[src/rtl/dm_arbiter_if.sv]
// dm_arbiter_if: bundle of the two requester ports and the data-memory port
// Ports (signals):
//   m0_*/m1_* : req, we, addr, wdata (requester -> arbiter); gnt, rvalid, rdata (arbiter -> requester)
//   dm_*      : addr, rd, wr, wdata (arbiter -> memory); rdata (memory -> arbiter)
// Modports: slave = arbiter view, master = requester/memory environment view
interface dm_arbiter_if #(
  parameter int ADDR_W = 7,
  parameter int DATA_W = 32
);
  logic              m0_req;
  logic              m0_we;
  logic [ADDR_W-1:0] m0_addr;
  logic [DATA_W-1:0] m0_wdata;
  logic              m0_gnt;
  logic              m0_rvalid;
  logic [DATA_W-1:0] m0_rdata;
  logic              m1_req;
  logic              m1_we;
  logic [ADDR_W-1:0] m1_addr;
  logic [DATA_W-1:0] m1_wdata;
  logic              m1_gnt;
  logic              m1_rvalid;
  logic [DATA_W-1:0] m1_rdata;
  logic [ADDR_W-1:0] dm_addr;
  logic              dm_rd;
  logic              dm_wr;
  logic [DATA_W-1:0] dm_wdata;
  logic [DATA_W-1:0] dm_rdata;
  modport slave (
    input  m0_req, m0_we, m0_addr, m0_wdata,
    output m0_gnt, m0_rvalid, m0_rdata,
    input  m1_req, m1_we, m1_addr, m1_wdata,
    output m1_gnt, m1_rvalid, m1_rdata,
    output dm_addr, dm_rd, dm_wr, dm_wdata,
    input  dm_rdata
  );
  modport master (
    output m0_req, m0_we, m0_addr, m0_wdata,
    input  m0_gnt, m0_rvalid, m0_rdata,
    output m1_req, m1_we, m1_addr, m1_wdata,
    input  m1_gnt, m1_rvalid, m1_rdata,
    input  dm_addr, dm_rd, dm_wr, dm_wdata,
    output dm_rdata
  );
endinterface

[src/rtl/dm_arbiter.sv]
// dm_arbiter: two-requester round-robin arbiter in front of the single-port data memory
// Ports:
//   clk   : clock, all state on posedge
//   rst_n : asynchronous active-low reset
//   bus   : dm_arbiter_if.slave -- requester 0 (CPU MEM), requester 1 (loader/debug), memory port
// Pipeline: grant in cycle T, memory access in T+1, registered response (rvalid) in T+2.
module dm_arbiter #(
  parameter int ADDR_W    = 7,
  parameter int DATA_W    = 32,
  parameter int PRIO_INIT = 0
) (
  input  logic         clk,
  input  logic         rst_n,
  dm_arbiter_if.slave  bus
);
  logic              ptr;
  logic              g0;
  logic              g1;
  logic              acc_v;
  logic              acc_we;
  logic              acc_id;
  logic [ADDR_W-1:0] acc_addr;
  logic [DATA_W-1:0] acc_wdata;
  logic              rv0;
  logic              rv1;
  logic [DATA_W-1:0] rd0;
  logic [DATA_W-1:0] rd1;
  // ptr names the requester that wins a tie; grants are forced low while in reset
  always_comb begin
    g0 = rst_n && bus.m0_req && (!bus.m1_req || !ptr);
    g1 = rst_n && bus.m1_req && (!bus.m0_req || ptr);
  end
  always_ff @(posedge clk or negedge rst_n) begin
    if (!rst_n) begin
      ptr       <= 1'(PRIO_INIT);
      acc_v     <= 1'b0;
      acc_we    <= 1'b0;
      acc_id    <= 1'b0;
      acc_addr  <= '0;
      acc_wdata <= '0;
    end else begin
      if (g0 || g1) ptr <= g0;
      acc_v <= g0 || g1;
      if (g0 || g1) begin
        acc_id    <= g1;
        acc_we    <= g1 ? bus.m1_we    : bus.m0_we;
        acc_addr  <= g1 ? bus.m1_addr  : bus.m0_addr;
        acc_wdata <= g1 ? bus.m1_wdata : bus.m0_wdata;
      end
    end
  end
  // memory port is quiet (all zero) whenever the access stage is empty
  always_comb begin
    bus.dm_rd    = acc_v && !acc_we;
    bus.dm_wr    = acc_v && acc_we;
    bus.dm_addr  = acc_v ? acc_addr  : '0;
    bus.dm_wdata = acc_v ? acc_wdata : '0;
  end
  // writes also capture dm_rdata: the memory bypasses wdata, so this acts as the write ack data
  always_ff @(posedge clk or negedge rst_n) begin
    if (!rst_n) begin
      rv0 <= 1'b0;
      rv1 <= 1'b0;
      rd0 <= '0;
      rd1 <= '0;
    end else begin
      rv0 <= acc_v && !acc_id;
      rv1 <= acc_v && acc_id;
      if (acc_v && !acc_id) rd0 <= bus.dm_rdata;
      if (acc_v && acc_id) rd1 <= bus.dm_rdata;
    end
  end
  always_comb begin
    bus.m0_gnt    = g0;
    bus.m1_gnt    = g1;
    bus.m0_rvalid = rv0;
    bus.m1_rvalid = rv1;
    bus.m0_rdata  = rd0;
    bus.m1_rdata  = rd1;
  end
endmodule

[src/flat_wrapper.sv]
// flat-port wrapper written by rule: the top's interface ports become plain ports
module dm_arbiter_flat 
#(
  parameter int ADDR_W    = 7,
  parameter int DATA_W    = 32,
  parameter int PRIO_INIT = 0
)
  (clk, rst_n, bus_m0_req, bus_m0_we, bus_m0_addr, bus_m0_wdata, bus_m0_gnt, bus_m0_rvalid, bus_m0_rdata, bus_m1_req, bus_m1_we, bus_m1_addr, bus_m1_wdata, bus_m1_gnt, bus_m1_rvalid, bus_m1_rdata, bus_dm_addr, bus_dm_rd, bus_dm_wr, bus_dm_wdata, bus_dm_rdata);
  dm_arbiter_if #(.ADDR_W(ADDR_W), .DATA_W(DATA_W)) bus_i ();
  input  logic clk;
  input  logic rst_n;
  input wire logic [$bits(bus_i.m0_req)-1:0] bus_m0_req;
  input wire logic [$bits(bus_i.m0_we)-1:0] bus_m0_we;
  input wire logic [$bits(bus_i.m0_addr)-1:0] bus_m0_addr;
  input wire logic [$bits(bus_i.m0_wdata)-1:0] bus_m0_wdata;
  output wire logic [$bits(bus_i.m0_gnt)-1:0] bus_m0_gnt;
  output wire logic [$bits(bus_i.m0_rvalid)-1:0] bus_m0_rvalid;
  output wire logic [$bits(bus_i.m0_rdata)-1:0] bus_m0_rdata;
  input wire logic [$bits(bus_i.m1_req)-1:0] bus_m1_req;
  input wire logic [$bits(bus_i.m1_we)-1:0] bus_m1_we;
  input wire logic [$bits(bus_i.m1_addr)-1:0] bus_m1_addr;
  input wire logic [$bits(bus_i.m1_wdata)-1:0] bus_m1_wdata;
  output wire logic [$bits(bus_i.m1_gnt)-1:0] bus_m1_gnt;
  output wire logic [$bits(bus_i.m1_rvalid)-1:0] bus_m1_rvalid;
  output wire logic [$bits(bus_i.m1_rdata)-1:0] bus_m1_rdata;
  output wire logic [$bits(bus_i.dm_addr)-1:0] bus_dm_addr;
  output wire logic [$bits(bus_i.dm_rd)-1:0] bus_dm_rd;
  output wire logic [$bits(bus_i.dm_wr)-1:0] bus_dm_wr;
  output wire logic [$bits(bus_i.dm_wdata)-1:0] bus_dm_wdata;
  input wire logic [$bits(bus_i.dm_rdata)-1:0] bus_dm_rdata;
  assign bus_i.m0_req = bus_m0_req;
  assign bus_i.m0_we = bus_m0_we;
  assign bus_i.m0_addr = bus_m0_addr;
  assign bus_i.m0_wdata = bus_m0_wdata;
  assign bus_m0_gnt = bus_i.m0_gnt;
  assign bus_m0_rvalid = bus_i.m0_rvalid;
  assign bus_m0_rdata = bus_i.m0_rdata;
  assign bus_i.m1_req = bus_m1_req;
  assign bus_i.m1_we = bus_m1_we;
  assign bus_i.m1_addr = bus_m1_addr;
  assign bus_i.m1_wdata = bus_m1_wdata;
  assign bus_m1_gnt = bus_i.m1_gnt;
  assign bus_m1_rvalid = bus_i.m1_rvalid;
  assign bus_m1_rdata = bus_i.m1_rdata;
  assign bus_dm_addr = bus_i.dm_addr;
  assign bus_dm_rd = bus_i.dm_rd;
  assign bus_dm_wr = bus_i.dm_wr;
  assign bus_dm_wdata = bus_i.dm_wdata;
  assign bus_i.dm_rdata = bus_dm_rdata;
  dm_arbiter #(.ADDR_W(ADDR_W), .DATA_W(DATA_W), .PRIO_INIT(PRIO_INIT)) u_core (.clk(clk), .rst_n(rst_n), .bus(bus_i));
endmodule
[config.mk]
export PLATFORM = ihp-sg13g2
export DESIGN_NAME = dm_arbiter_flat
export DESIGN_NICKNAME = d
export VERILOG_FILES = /design/src/rtl/dm_arbiter_if.sv /design/src/rtl/dm_arbiter.sv /design/src/flat_wrapper.sv
export SDC_FILE = /design/constraint.sdc
export NUM_CORES = 1
export LEC_CHECK = 0
export ABC_AREA = 1
export BUFFER_PORTS_ARGS = -buffer_cell sg13g2_buf_2
export CORE_MARGIN = 20
export CORE_UTILIZATION = 55
export DETAILED_ROUTE_END_ITERATION = 16
export GPL_ROUTABILITY_DRIVEN = 0
export PLACE_DENSITY = 0.93
export SETUP_SLACK_MARGIN = 0.2
export SYNTH_ARGS = -nofsm -noshare
export SYNTH_HDL_FRONTEND = slang
export SYNTH_SLANG_ARGS = --single-unit
export TNS_END_PERCENT = 50
[constraint.sdc]
create_clock -name clk -period 1.4 [get_ports clk]
set_clock_uncertainty 0.1 [all_clocks]
set_input_delay 0 -clock clk [delete_from_list [all_inputs] [get_ports clk]]
set_output_delay 0 -clock clk [all_outputs]
set_load 0.005 [all_outputs]
Yosys cells after proc, flatten, opt, wreduce, memory -nomap -nowiden --
Index checks and enable logic that the tools add are counted.
Word-level totals: register bits 109, word-level logic and storage cells 31
Operators by class: muxes and demuxes 5, reduce and logical (&&, ||, !) cells 16
Operators by type and width (number):
- 2-to-1 mux 32 bit | 2
- 2-to-1 mux 7 bit | 2
- logical AND 1 bit | 8
- zero test 1 bit | 5
- logical OR 1 bit | 3
- 2-to-1 mux 1 bit | 1

Longest topological paths before layout --
Gate-level depths: netlist of run 1.
word-level depth 4, depth in mapped cells 8, depth with buffers taken out 6

Least setup slack after synthesis of run 1 --
No wires, ideal clock.
path kind register to register, start reg u_core.ptr, end reg u_core.acc_id, library setup time 0.119 ns, data arrival time 0.610 ns, data required time 1.181 ns, path slack 0.571 ns, cell stages (with the launch flop) 8, buffers on the path 2, clock period less this slack 0.829 ns, cells stage by stage dfrbpq_1 inv_2 nand2_2 nand2_2 buf_8 buf_16 inv_2 a21o_1
RTL lines:
- start: declaration | line dm_arbiter.sv:16 | logic ptr;
- start signal: assignment | line dm_arbiter.sv:35 | ptr <= 1'(PRIO_INIT);
- start signal: assignment | line dm_arbiter.sv:42 | if (g0 || g1) ptr <= g0;
- logical OR 1 bit (*) | line dm_arbiter.sv:31 | g1 = rst_n && bus.m1_req && (!bus.m0_req || ptr);
- logical AND 1 bit (*) | line dm_arbiter.sv:31
- via bus_m1_gnt | line flat_wrapper.sv:23 | output wire logic [$bits(bus_i.m1_gnt)-1:0] bus_m1_gnt;
- logical OR 1 bit | line dm_arbiter.sv:44 | if (g0 || g1) begin
- end signal: assignment | line dm_arbiter.sv:45 | acc_id <= g1;
- end: declaration | line dm_arbiter.sv:21 | logic acc_id;
The timed path passes the listed nets; every way through them passes the cells marked *. A chain may end at the register's enable or synchronous reset.

Final worst setup path of run 1 --
start reg u_core.acc_v, end out bus_dm_addr[5]
On the way: cells in the longest elaborated chain, start to end 1
Ends and longest elaborated chain:
- start: declaration | line dm_arbiter.sv:19 | logic acc_v;
- start signal: assignment | line dm_arbiter.sv:43 | acc_v <= g0 || g1;
- 2-to-1 mux 7 bit | line dm_arbiter.sv:56 | bus.dm_addr = acc_v ? acc_addr : '0;
- end: declaration | line flat_wrapper.sv:26 | output wire logic [$bits(bus_i.dm_addr)-1:0] bus_dm_addr;
No other way between the ends.

==> key figures, run 1 <==
Status
  • Status: complete, but fails checks
  • Failing checks: fanout limit

Critical path
  • Reg2reg setup slack: around 0.23 ns
  • Reg-to-reg startpoint: u_core.ptr$_DFFE_PN0P_
  • Critical Path Fanout Max: 7
  • Critical Path AT: 1.09 ns
  • Crit-path cells: buf_8 > buf_1 > buf_1 > nand2_1 > inv_1 > buf_2
  • Reg2Reg Depth: 8
  • Setup crit end kind: primary output
  • Setup crit start kind: flip-flop
  • Reg-to-reg endpoint: u_core.acc_wdata[20]$_DFFE_PN0P_
  • CP peak stage delay: roughly 0.21 ns
  • Critical path class: flip-flop to primary output
  • Required @ worst endpoint: between 1 and 1.5 ns
  • Crit path top cell by count: buf_1
  • CP max-delay cell: dfrbpq_2

Timing
  • Slew Viols, Final: 0
  • Period utilisation layout: a little over four fifths
  • Max Freq: 0.842 GHz
  • RSZ-0062 raised after global routing: true
  • Setup TNS: 0 ns
  • Hold Vio Cnt, Final: 0
  • Setup violators final: 0
  • Minimum clock period: around 1.2 ns
  • Relative slew slack: between 80% and 90%
  • Max-fanout violation count: 1
  • Measured slew at the worst slew-check pin: 0.345 ns

Pwr
  • Peak VDD IR: ~7700 µV
  • Pwr dens: 600 nW/µm²
  • Leakage power total: around 340 nW

Route
  • Routed WL per cell: between 30 and 40 µm
  • Vias per cell: ~6.2
  • WL Metal2: around 17 mm
  • Metal3 wire len: 14.4 mm
  • Initial drt markers: 640
  • DR pass1 iterations: 4
  • Top routing layer used: Metal5
  • Post-DRT Antenna Nets: 0
  • WL final: about 35 mm
  • DR vias: ~6500
  • WL Metal4: ~3.8 mm
  • Post-route DRC: 0

Global route
  • First-pass GRT wire length: 50.2 mm
  • GR Overflow Total: 0
  • Largest net degree at the start of global routing: 17
  • Vias in the first global route: roughly 6300
  • Antenna violations before repair: 0
  • GR Util All Layers: ~15%

Floorplan
  • # Taps: 0
  • # rows: 34
  • CORE AREA: around 17000 µm²
  • I/O Pins: 225
  • Die width: 175 µm
  • Die area: between 30000 and 40000 µm²
  • Die Span Y: 175 µm
  • Starting Density: between 50 and 60%

Flow run
  • Max-Cap Viols: 0

Finish
  • Share of cells above drive strength 1: between 30% and 40%
  • Layout Nets: approximately 1200
  • Diodes inserted: 0
  • Area grow syn2layout: 45.4%
  • Commonest non-fill, non-tap cell in the layout: buf_2
  • Most frequent cells in the layout: buf_2, nand2_1, dlygate4sd3_1, inv_1, dfrbpq_1
  • # fillers: approximately 500
  • Design area: around 15000 µm²

Logic synthesis
  • Sequential-to-total area share from yosys stat: between 50% and 60%
  • Gate Count Post-Synth: 647
  • Synth top area share: 53.4%
  • Syn Area/Cell: about 15 µm²
  • Yosys warning count: 1
  • Yosys cell types: 19
  • Seq cells post-synth: 109
  • Cell taking the most area after synthesis: dfrbpq_1
  • Syn nets: approximately 760
  • Mapped Area: 10000 µm²
  • Synth area leaders: dfrbpq_1, nand2_1, nand3_1

Clocking
  • Clock root cell: buf_4
  • Htree depth: 4
  • CTS tree: done
  • CTS Sinks: 109
  • Cts bufs inserted: 17
  • Clock Latency Late Sink: approximately 0.33 ns
  • Max clock buf depth: 2
  • Worst-path clk slew: 0.04 ns

Worst hold path
  • Hold path endpoint: u_core.bus.m0_rdata[9]$_DFFE_PN0P_
  • Min-delay src: bus_dm_rdata[9]
  • Hold path depth: 4
  • Worst Hold Class: input pin to flip-flop

Place
  • Cell Area, Placed: around 12000 µm²
  • Port buffer count: roughly 220
  • HPWL Detailed: about 19 mm
==> flip-flops by register name (all words and copies together), names as in the netlist <==
| register | flops |
|---|---|
| u_core.acc_we | 1 |
| u_core.ptr | 1 |
| u_core.acc_wdata | 32 |
| u_core.acc_id | 1 |
| u_core.bus.m0_rdata | 32 |
| u_core.bus.m1_rdata | 32 |
| u_core.acc_addr | 7 |
| u_core.bus.m0_rvalid | 1 |
| u_core.bus.m1_rvalid | 1 |
| u_core.acc_v | 1 |
==> cells by family after synthesis <==
logic type / synth area share [%]
AOI/OAI and AO/OA: 6.15
buffers and inverters: 13.3
DFF: 53.4
and+or+nand+nor: 27.1
==> final cells by class <==
type	instances	area [µm²]	share of cell area [%]
inverter	118	664	4.57
timing repair buffer	429	4790	33.0
multi-input combinational	379	3330	22.9
clock buffer	17	392	2.70
clock inverter	3	16.3	0.112
sequential	109	5340	36.8
==> power by group <==
group	switching, mW	internal (mW)	total [mW]
Sequential	0.265	4.97	5.24
Clock	0.771	0.870	1.64
Combinational	0.944	0.898	1.84
Total	1.98	6.74	8.72
==> worst max-delay path, delay by kind of cell (launching register included) <==
family	cells	cell delay [ns]
buffers and inverters	5	0.45
flip-flops	1	0.21
AND/OR/NAND/NOR	1	0.10
==> metrics by stage <==
step	setup slack (ns)	total power, mW	std cells	utilization [%]	hold WS [ns]
after floorplan	0.571	5.86	647	-	-0.0406
after global placement	0.315	6.59	913	69.8	0.0835
after detailed placement	0.241	6.67	913	69.8	0.0858
after CTS	0.201	8.48	1052	83.6	0.105
after global routing	0.134	8.98	1055	84.1	0.108
final	0.212	8.72	1055	84.1	0.125
==> cells in the mapped netlist (all sizes together) <==
master  instances
inv           118
a21oi          33
buf            41
nor2           34
nand2         158
o21ai          32
a21o            2
nand3          80
dfrbpq        109
nand2b         40
==> layer usage <==
layer | vias up | global-route usage (%)
Metal1 | 2876 | -
Metal2 | 3099 | 38.4
Metal5 | - | 0
Metal4 | 9 | 2.24
Metal3 | 553 | 21.2
==> worst max-delay path by stage <==
stage               slack, ns  cells past startpoint              startpoint                        endpoint
global route             0.13                      6  u_core.acc_v$_DFF_PN0_                  bus_dm_addr[3]
global placement         0.31                      7  u_core.acc_v$_DFF_PN0_                bus_dm_wdata[19]
detailed placement       0.24                      8  u_core.ptr$_DFFE_PN0P_  u_core.acc_addr[4]$_DFFE_PN0P_
finish                   0.21                      6  u_core.acc_v$_DFF_PN0_                  bus_dm_addr[5]
floorplan                0.57                      7  u_core.ptr$_DFFE_PN0P_       u_core.acc_id$_DFFE_PN0P_
CTS                      0.20                      6  u_core.acc_v$_DFF_PN0_                bus_dm_wdata[11]
==> what timing repair did <==
item                                    in CTS  in global routing
hold endpoints to repair                   106                  0
gates resized for setup                     10                 21
setup buffers                                3                  3
endpoints found under the setup margin      19                 57
pin swaps                                    1                  0
hold buffers                               116                  0
No activity file was read; power rests on OpenSTA's default activity.
==> run 2, diff against run 1 <==
CORE_UTILIZATION = 46   (was 55)
PLACE_DENSITY = 0.83   (was 0.93)
clock period = 1 ns   (was 1.4 ns; I/O delays follow)
==> key figures, run 2 (synthesis gave the netlist of run 1 again) <==
Pwr
  • Leakage power total: between 400 and 500 nW
  • Total Power: 14.8 mW
  • Peak VDD IR: a little under 9000 µV
  • Pwr dens: 852 nW/µm²

Route
  • Initial drt markers: 637
  • Top routing layer used: Metal5
  • Post-route DRC: 0
  • Vias per cell: a little over 6
  • WL final: between 30 and 40 mm
  • WL Metal4: between 4 and 5 mm
  • Post-DRT Antenna Nets: 0
  • Metal3 wire len: between 15 and 20 mm
  • DR pass1 iterations: 5
  • WL Metal2: between 15 and 20 mm
  • DR vias: 6722
  • Routed WL per cell: between 30 and 40 µm

Finish
  • Area grow syn2layout: 73.6%
  • Seq. cell area: roughly 5300 µm²
  • Diodes inserted: 0
  • Fin util: 82.2%
  • Multi-input logic area: between 3000 and 4000 µm²
  • Commonest non-fill, non-tap cell in the layout: buf_2
  • Layout Nets: approximately 1200
  • Design area: ~17000 µm²
  • Most frequent cells in the layout: buf_2, nand2_1, dlygate4sd3_1, dfrbpq_1, inv_1
  • # fillers: ~620
  • Final std cells w/o fill: between 1000 and 1500
  • Share of cells above drive strength 1: between 40% and 50%

Clocking
  • Cts bufs inserted: 17
  • Max clock buf depth: 2
  • CTS Hold Bufs: between 100 and 150
  • Worst-path clk slew: ~0.03 ns
  • CTS tree: done
  • Clock Latency Late Sink: just under 0.3 ns
  • CTS Sinks: 109
  • Htree depth: 4
  • Clock root cell: buf_8

Place
  • HPWL Detailed: 19.2 mm
  • Placement Setup Slack: approximately 0.019 ns
  • Port buffer count: about 220
  • Dpl cells: approximately 900
  • Cell Area, Placed: 12400 µm²

Timing
  • Setup TNS: -0.369 ns
  • Hold Slack: -0.0675 ns
  • Period utilisation layout: 108%
  • Minimum clock period: around 1.1 ns
  • Setup violators final: 22
  • Hold Vio Cnt, Final: 2
  • Relative slew slack: between 80% and 90%
  • Max-fanout violation count: 1
  • Slew Viols, Final: 0
  • RSZ-0062 raised after global routing: true
  • Max Freq: ~0.93 GHz
  • Measured slew at the worst slew-check pin: between 0.2 and 0.3 ns
  • Final WS setup: -0.0811 ns

Status
  • Status: complete, but fails checks
  • Failing checks: hold timing, fanout limit, setup timing

Floorplan
  • Die area: 35100 µm²
  • Starting Density: between 40 and 50%
  • Die Span Y: 187 µm
  • CORE AREA: about 21000 µm²
  • # Taps: 0
  • I/O Pins: around 230
  • Die width: ~190 µm
  • # rows: 38

Global route
  • GR Util All Layers: between 10 and 15%
  • First-pass GRT wire length: roughly 48 mm
  • GR Overflow Total: 0
  • Antenna violations before repair: 0
  • Largest net degree at the start of global routing: 17
  • Vias in the first global route: 6306

Critical path
  • Critical Path AT: 1.15 ns
  • Crit path buf inv count: 4
  • CP max-delay cell: dfrbpq_2
  • CP peak stage delay: about 0.19 ns
  • Crit path max-delay family: simple AND/OR/NAND/NOR gates
  • Setup crit end kind: flip-flop
  • Crit path top cell by count: nand2_2
  • Crit-path cells: inv_2 > nand2_2 > nand2_2 > buf_8 > buf_16 > buf_2 > nand2b_2 > nand3_1 > nand2_1
  • Critical Path Fanout Max: 8
  • Critical path origin: u_core.ptr$_DFFE_PN0P_
  • Reg-to-reg startpoint: u_core.ptr$_DFFE_PN0P_
  • Setup crit start kind: flip-flop
  • Required @ worst endpoint: 1.07 ns
  • Critical path class: flip-flop to flip-flop

Flow run
  • Max-Cap Viols: 0

Worst hold path
  • Worst Hold Class: input pin to flip-flop
  • Min-delay src: bus_m0_req
-- run 2: changes by cell type in the layout (fill, tap and decap cells not counted), sizes merged --
cell         change
buf             +46
dlygate4sd2      +1
dlygate4sd3      -3
-- run 2: final timing paths --
kind | cells after the start | end | slack (ns)
min | 4 | u_core.ptr$_DFFE_PN0P_ | -0.07
min reg2reg | 2 | u_core.bus.m1_rdata[25]$_DFFE_PN0P_ | 0.19
min in group asynchronous | 2 | u_core.acc_wdata[17]$_DFFE_PN0P_ | 0.04
max | 9 | u_core.acc_wdata[8]$_DFFE_PN0P_ | -0.08
max in group asynchronous | 4 | u_core.bus.m1_rdata[2]$_DFFE_PN0P_ | 0.28
max reg2reg | 9 | u_core.acc_wdata[8]$_DFFE_PN0P_ | -0.08
-- run 2: metal layers --
layer / track usage, % / vias up
Metal3: 18.0 / 531
Metal4: 1.58 / 9
Metal1: - / 2961
Metal5: 0 / -
Metal2: 31.1 / 3221
-- run 2: timing repair --
| item | in CTS | in global routing |
|---|---|---|
| endpoints found under the hold margin | 108 | 2 |
| gates cloned | 0 | 0 |
| setup buffers | 17 | 15 |
| pin swaps | 5 | 67 |
| resized for setup | 99 | 148 |
| setup endpoints to repair | 146 | 150 |
-- run 2: tightest hold or removal path, stage by stage --
cell and delay [ns]:
buf_2 0.08, nand2_2 0.07, a21oi_2 0.05, a21o_1 0.08
-- run 2: cell type report --
type | count | area share, %
Clock buffer | 29 | 4.82
Multi-Input combinational cell | 379 | 21.2
Timing Repair Buffer | 461 | 39.1
Sequential cell | 109 | 30.8
Clock inverter | 3 | 0.0941
Inverter | 118 | 4.02
-- run 2: power breakdown --
part | total (mW) | internal (mW) | switching (mW)
sequential | 7.41 | 6.98 | 0.434
combinational | 3.47 | 1.92 | 1.54
clock | 3.90 | 2.54 | 1.37
==> run 3, diff against run 2 <==
--- a/config.mk
+++ b/config.mk
@@ -13,4 +13,5 @@
 export GPL_ROUTABILITY_DRIVEN = 0
 export PLACE_DENSITY = 0.83
+export RECOVER_POWER = 100
 export SETUP_SLACK_MARGIN = 0.2
 export SYNTH_ARGS = -nofsm -noshare
==> constraint.sdc (replaced) <==
create_clock -name clk -period 1 [get_ports clk]
set_clock_uncertainty 0.1 [all_clocks]
set_input_delay 0.1 -clock clk [delete_from_list [all_inputs] [get_ports clk]]
set_output_delay 0.1 -clock clk [all_outputs]
set_load 0.005 [all_outputs]
==> key figures, run 3 (synthesis gave the netlist of run 1 again) <==
Critical path
  • Crit path max-delay family: simple AND/OR/NAND/NOR gates
  • Critical Path Fanout Max: 8
  • Critical path class: flip-flop to flip-flop
  • CP max-delay cell: dfrbpq_2
  • Crit path buf inv count: 4
  • Critical Path AT: 1.16 ns
  • Setup crit end kind: flip-flop
  • Crit-path cells: inv_2 > nand2_2 > nand2_2 > buf_2 > buf_8 > buf_16 > nand2b_2 > nand3_1 > nand2_1
  • Crit path top cell by count: nand2_2
  • Setup crit start kind: flip-flop
  • Required @ worst endpoint: roughly 1.1 ns
  • CP peak stage delay: ~0.2 ns

Global route
  • GR Util All Layers: a little under an eighth
  • Largest net degree at the start of global routing: 17
  • First-pass GRT wire length: 46.1 mm
  • Antenna violations before repair: 0
  • GR Overflow Total: 0
  • Vias in the first global route: 6069

Finish
  • Design area: 15800 µm²
  • Fin util: between 70% and 80%
  • Layout Nets: 1173
  • Area grow syn2layout: 58.3%
  • Most frequent cells in the layout: buf_2, buf_1, nand2_1, dfrbpq_1, dlygate4sd3_1
  • Diodes inserted: 0
  • Share of cells above drive strength 1: between 30% and 40%
  • # fillers: approximately 800
  • Commonest non-fill, non-tap cell in the layout: buf_2

Timing
  • Hold Slack: -0.0239 ns
  • Relative slew slack: 88.6%
  • Max-fanout violation count: 1
  • Max Freq: approximately 0.91 GHz
  • Hold Vio Cnt, Final: 1
  • RSZ-0062 raised after global routing: true
  • Minimum clock period: approximately 1.1 ns
  • Setup violators final: 90
  • Slew Viols, Final: 0
  • Final WS setup: -0.0961 ns
  • Period utilisation layout: 110%
  • Measured slew at the worst slew-check pin: 0.286 ns

Floorplan
  • Die Span Y: 187 µm
  • # Taps: 0
  • CORE AREA: between 20000 and 25000 µm²
  • # rows: 38
  • I/O Pins: between 200 and 250
  • Die area: 35100 µm²
  • Die width: around 190 µm
  • Starting Density: between 40% and 50%

Status
  • Status: complete, but fails checks
  • Failing checks: hold timing, fanout limit, setup timing

Clocking
  • Max clock buf depth: 2
  • Clock Latency Late Sink: between 0.2 and 0.3 ns
  • CTS tree: done
  • Worst-path clk slew: about 0.030 ns
  • Htree depth: 4
  • Clock root cell: buf_8
  • CTS Sinks: 109
  • Cts bufs inserted: 17
  • CTS Hold Bufs: between 90 and 100

Pwr
  • Total Power: about 14 mW
  • Leakage power total: 515 nW
  • Pwr dens: 879 nW/µm²
  • Peak VDD IR: just over 10000 µV

Worst hold path
  • Worst Hold Class: input pin to flip-flop

Route
  • Post-DRT Antenna Nets: 0
  • DR vias: between 6000 and 7000
  • WL final: approximately 31 mm
  • Initial drt markers: 443
  • DR pass1 iterations: 4
  • Post-route DRC: 0
  • Vias per cell: roughly 5.7
  • Routed WL per cell: around 29 µm

Place
  • HPWL Detailed: ~20 mm
  • Cell Area, Placed: ~13000 µm²
  • Placement Setup Slack: -0.0200 ns
  • Port buffer count: roughly 220

Flow run
  • Max-Cap Viols: 0
==> run 3: changes by cell type in the layout (fill, tap and decap cells not counted), moves of 9 or more <==
cell	change
nor2_1	+30
buf_16	-29
buf_1	+69
a21oi_2	-22
dlygate4sd3_1	-19
nor2_2	-30
inv_1	-17
a21oi_1	+22
nand2_1	-9
nand2_2	+9
buf_2	-64
inv_2	+18
buf_8	+15
==> run 3: metrics by stage <==
stage | instances | TNS (ns)
after floorplan | 647 | 0
after global placement | 925 | 0
after detailed placement | 925 | -0.0387
after CTS | 1065 | -1.62
after global routing | 1070 | -7.20
final | 1070 | -2.95
==> run 3: path summary, 6_finish.rpt <==
path | startpoint | end | slack [ns] | depth (start not counted)
max | u_core.ptr$_DFFE_PN0P_ | u_core.acc_wdata[22]$_DFFE_PN0P_ | -0.1 | 9
min | bus_m0_req | u_core.ptr$_DFFE_PN0P_ | -0.02 | 4
max reg2reg | u_core.ptr$_DFFE_PN0P_ | u_core.acc_wdata[22]$_DFFE_PN0P_ | -0.1 | 9
min reg2reg | u_core.bus.m1_rdata[3]$_DFFE_PN0P_ | u_core.bus.m1_rdata[3]$_DFFE_PN0P_ | 0.19 | 2
max in group asynchronous | rst_n | u_core.bus.m1_rdata[12]$_DFFE_PN0P_ | -0.01 | 5
min in group asynchronous | rst_n | u_core.acc_wdata[4]$_DFFE_PN0P_ | 0.17 | 2
==> run 3: worst reg2reg max path, stage by stage (launching register included) <==
cell and delay [ns]:
dfrbpq_2 0.20, inv_2 0.04, nand2_2 0.05, nand2_2 0.09, buf_2 0.10, buf_8 0.09, buf_16 0.09, nand2b_2 0.03
nand3_1 0.11, nand2_1 0.07
==> run 3: area by class of cell <==
class                      count  area [µm²]  area share, %
clock buffer                  29         836           5.29
inverter                     118         724           4.58
timing repair buffer         432        5410           34.2
clock inverter                 3        16.3          0.103
sequential                   109        5350           33.8
multi-input combinational    379        3480           22.0
==> run 3: per-layer routing <==
layer	vias to the layer above	global-route usage (%)	routed length [µm]
Metal1	2898	-	-
Metal2	2851	29.2	16000
Metal3	318	17.5	13300
Metal4	4	0.971	2060
Metal5	-	0	2
==> run 3: where the power goes <==
group | internal (mW) | switching (mW) | total, mW
combinational | 1.42 | 1.28 | 2.70
clock | 2.54 | 1.34 | 3.87
sequential | 6.98 | 0.345 | 7.33
==> run 3: repair_timing <==
item	4_1_cts	5_1_grt
endpoints found under the hold margin	104	1
endpoints found under the setup margin	152	201
setup buffers	14	5
gates cloned	0	0
pin swaps	14	3
resized for setup	117	44
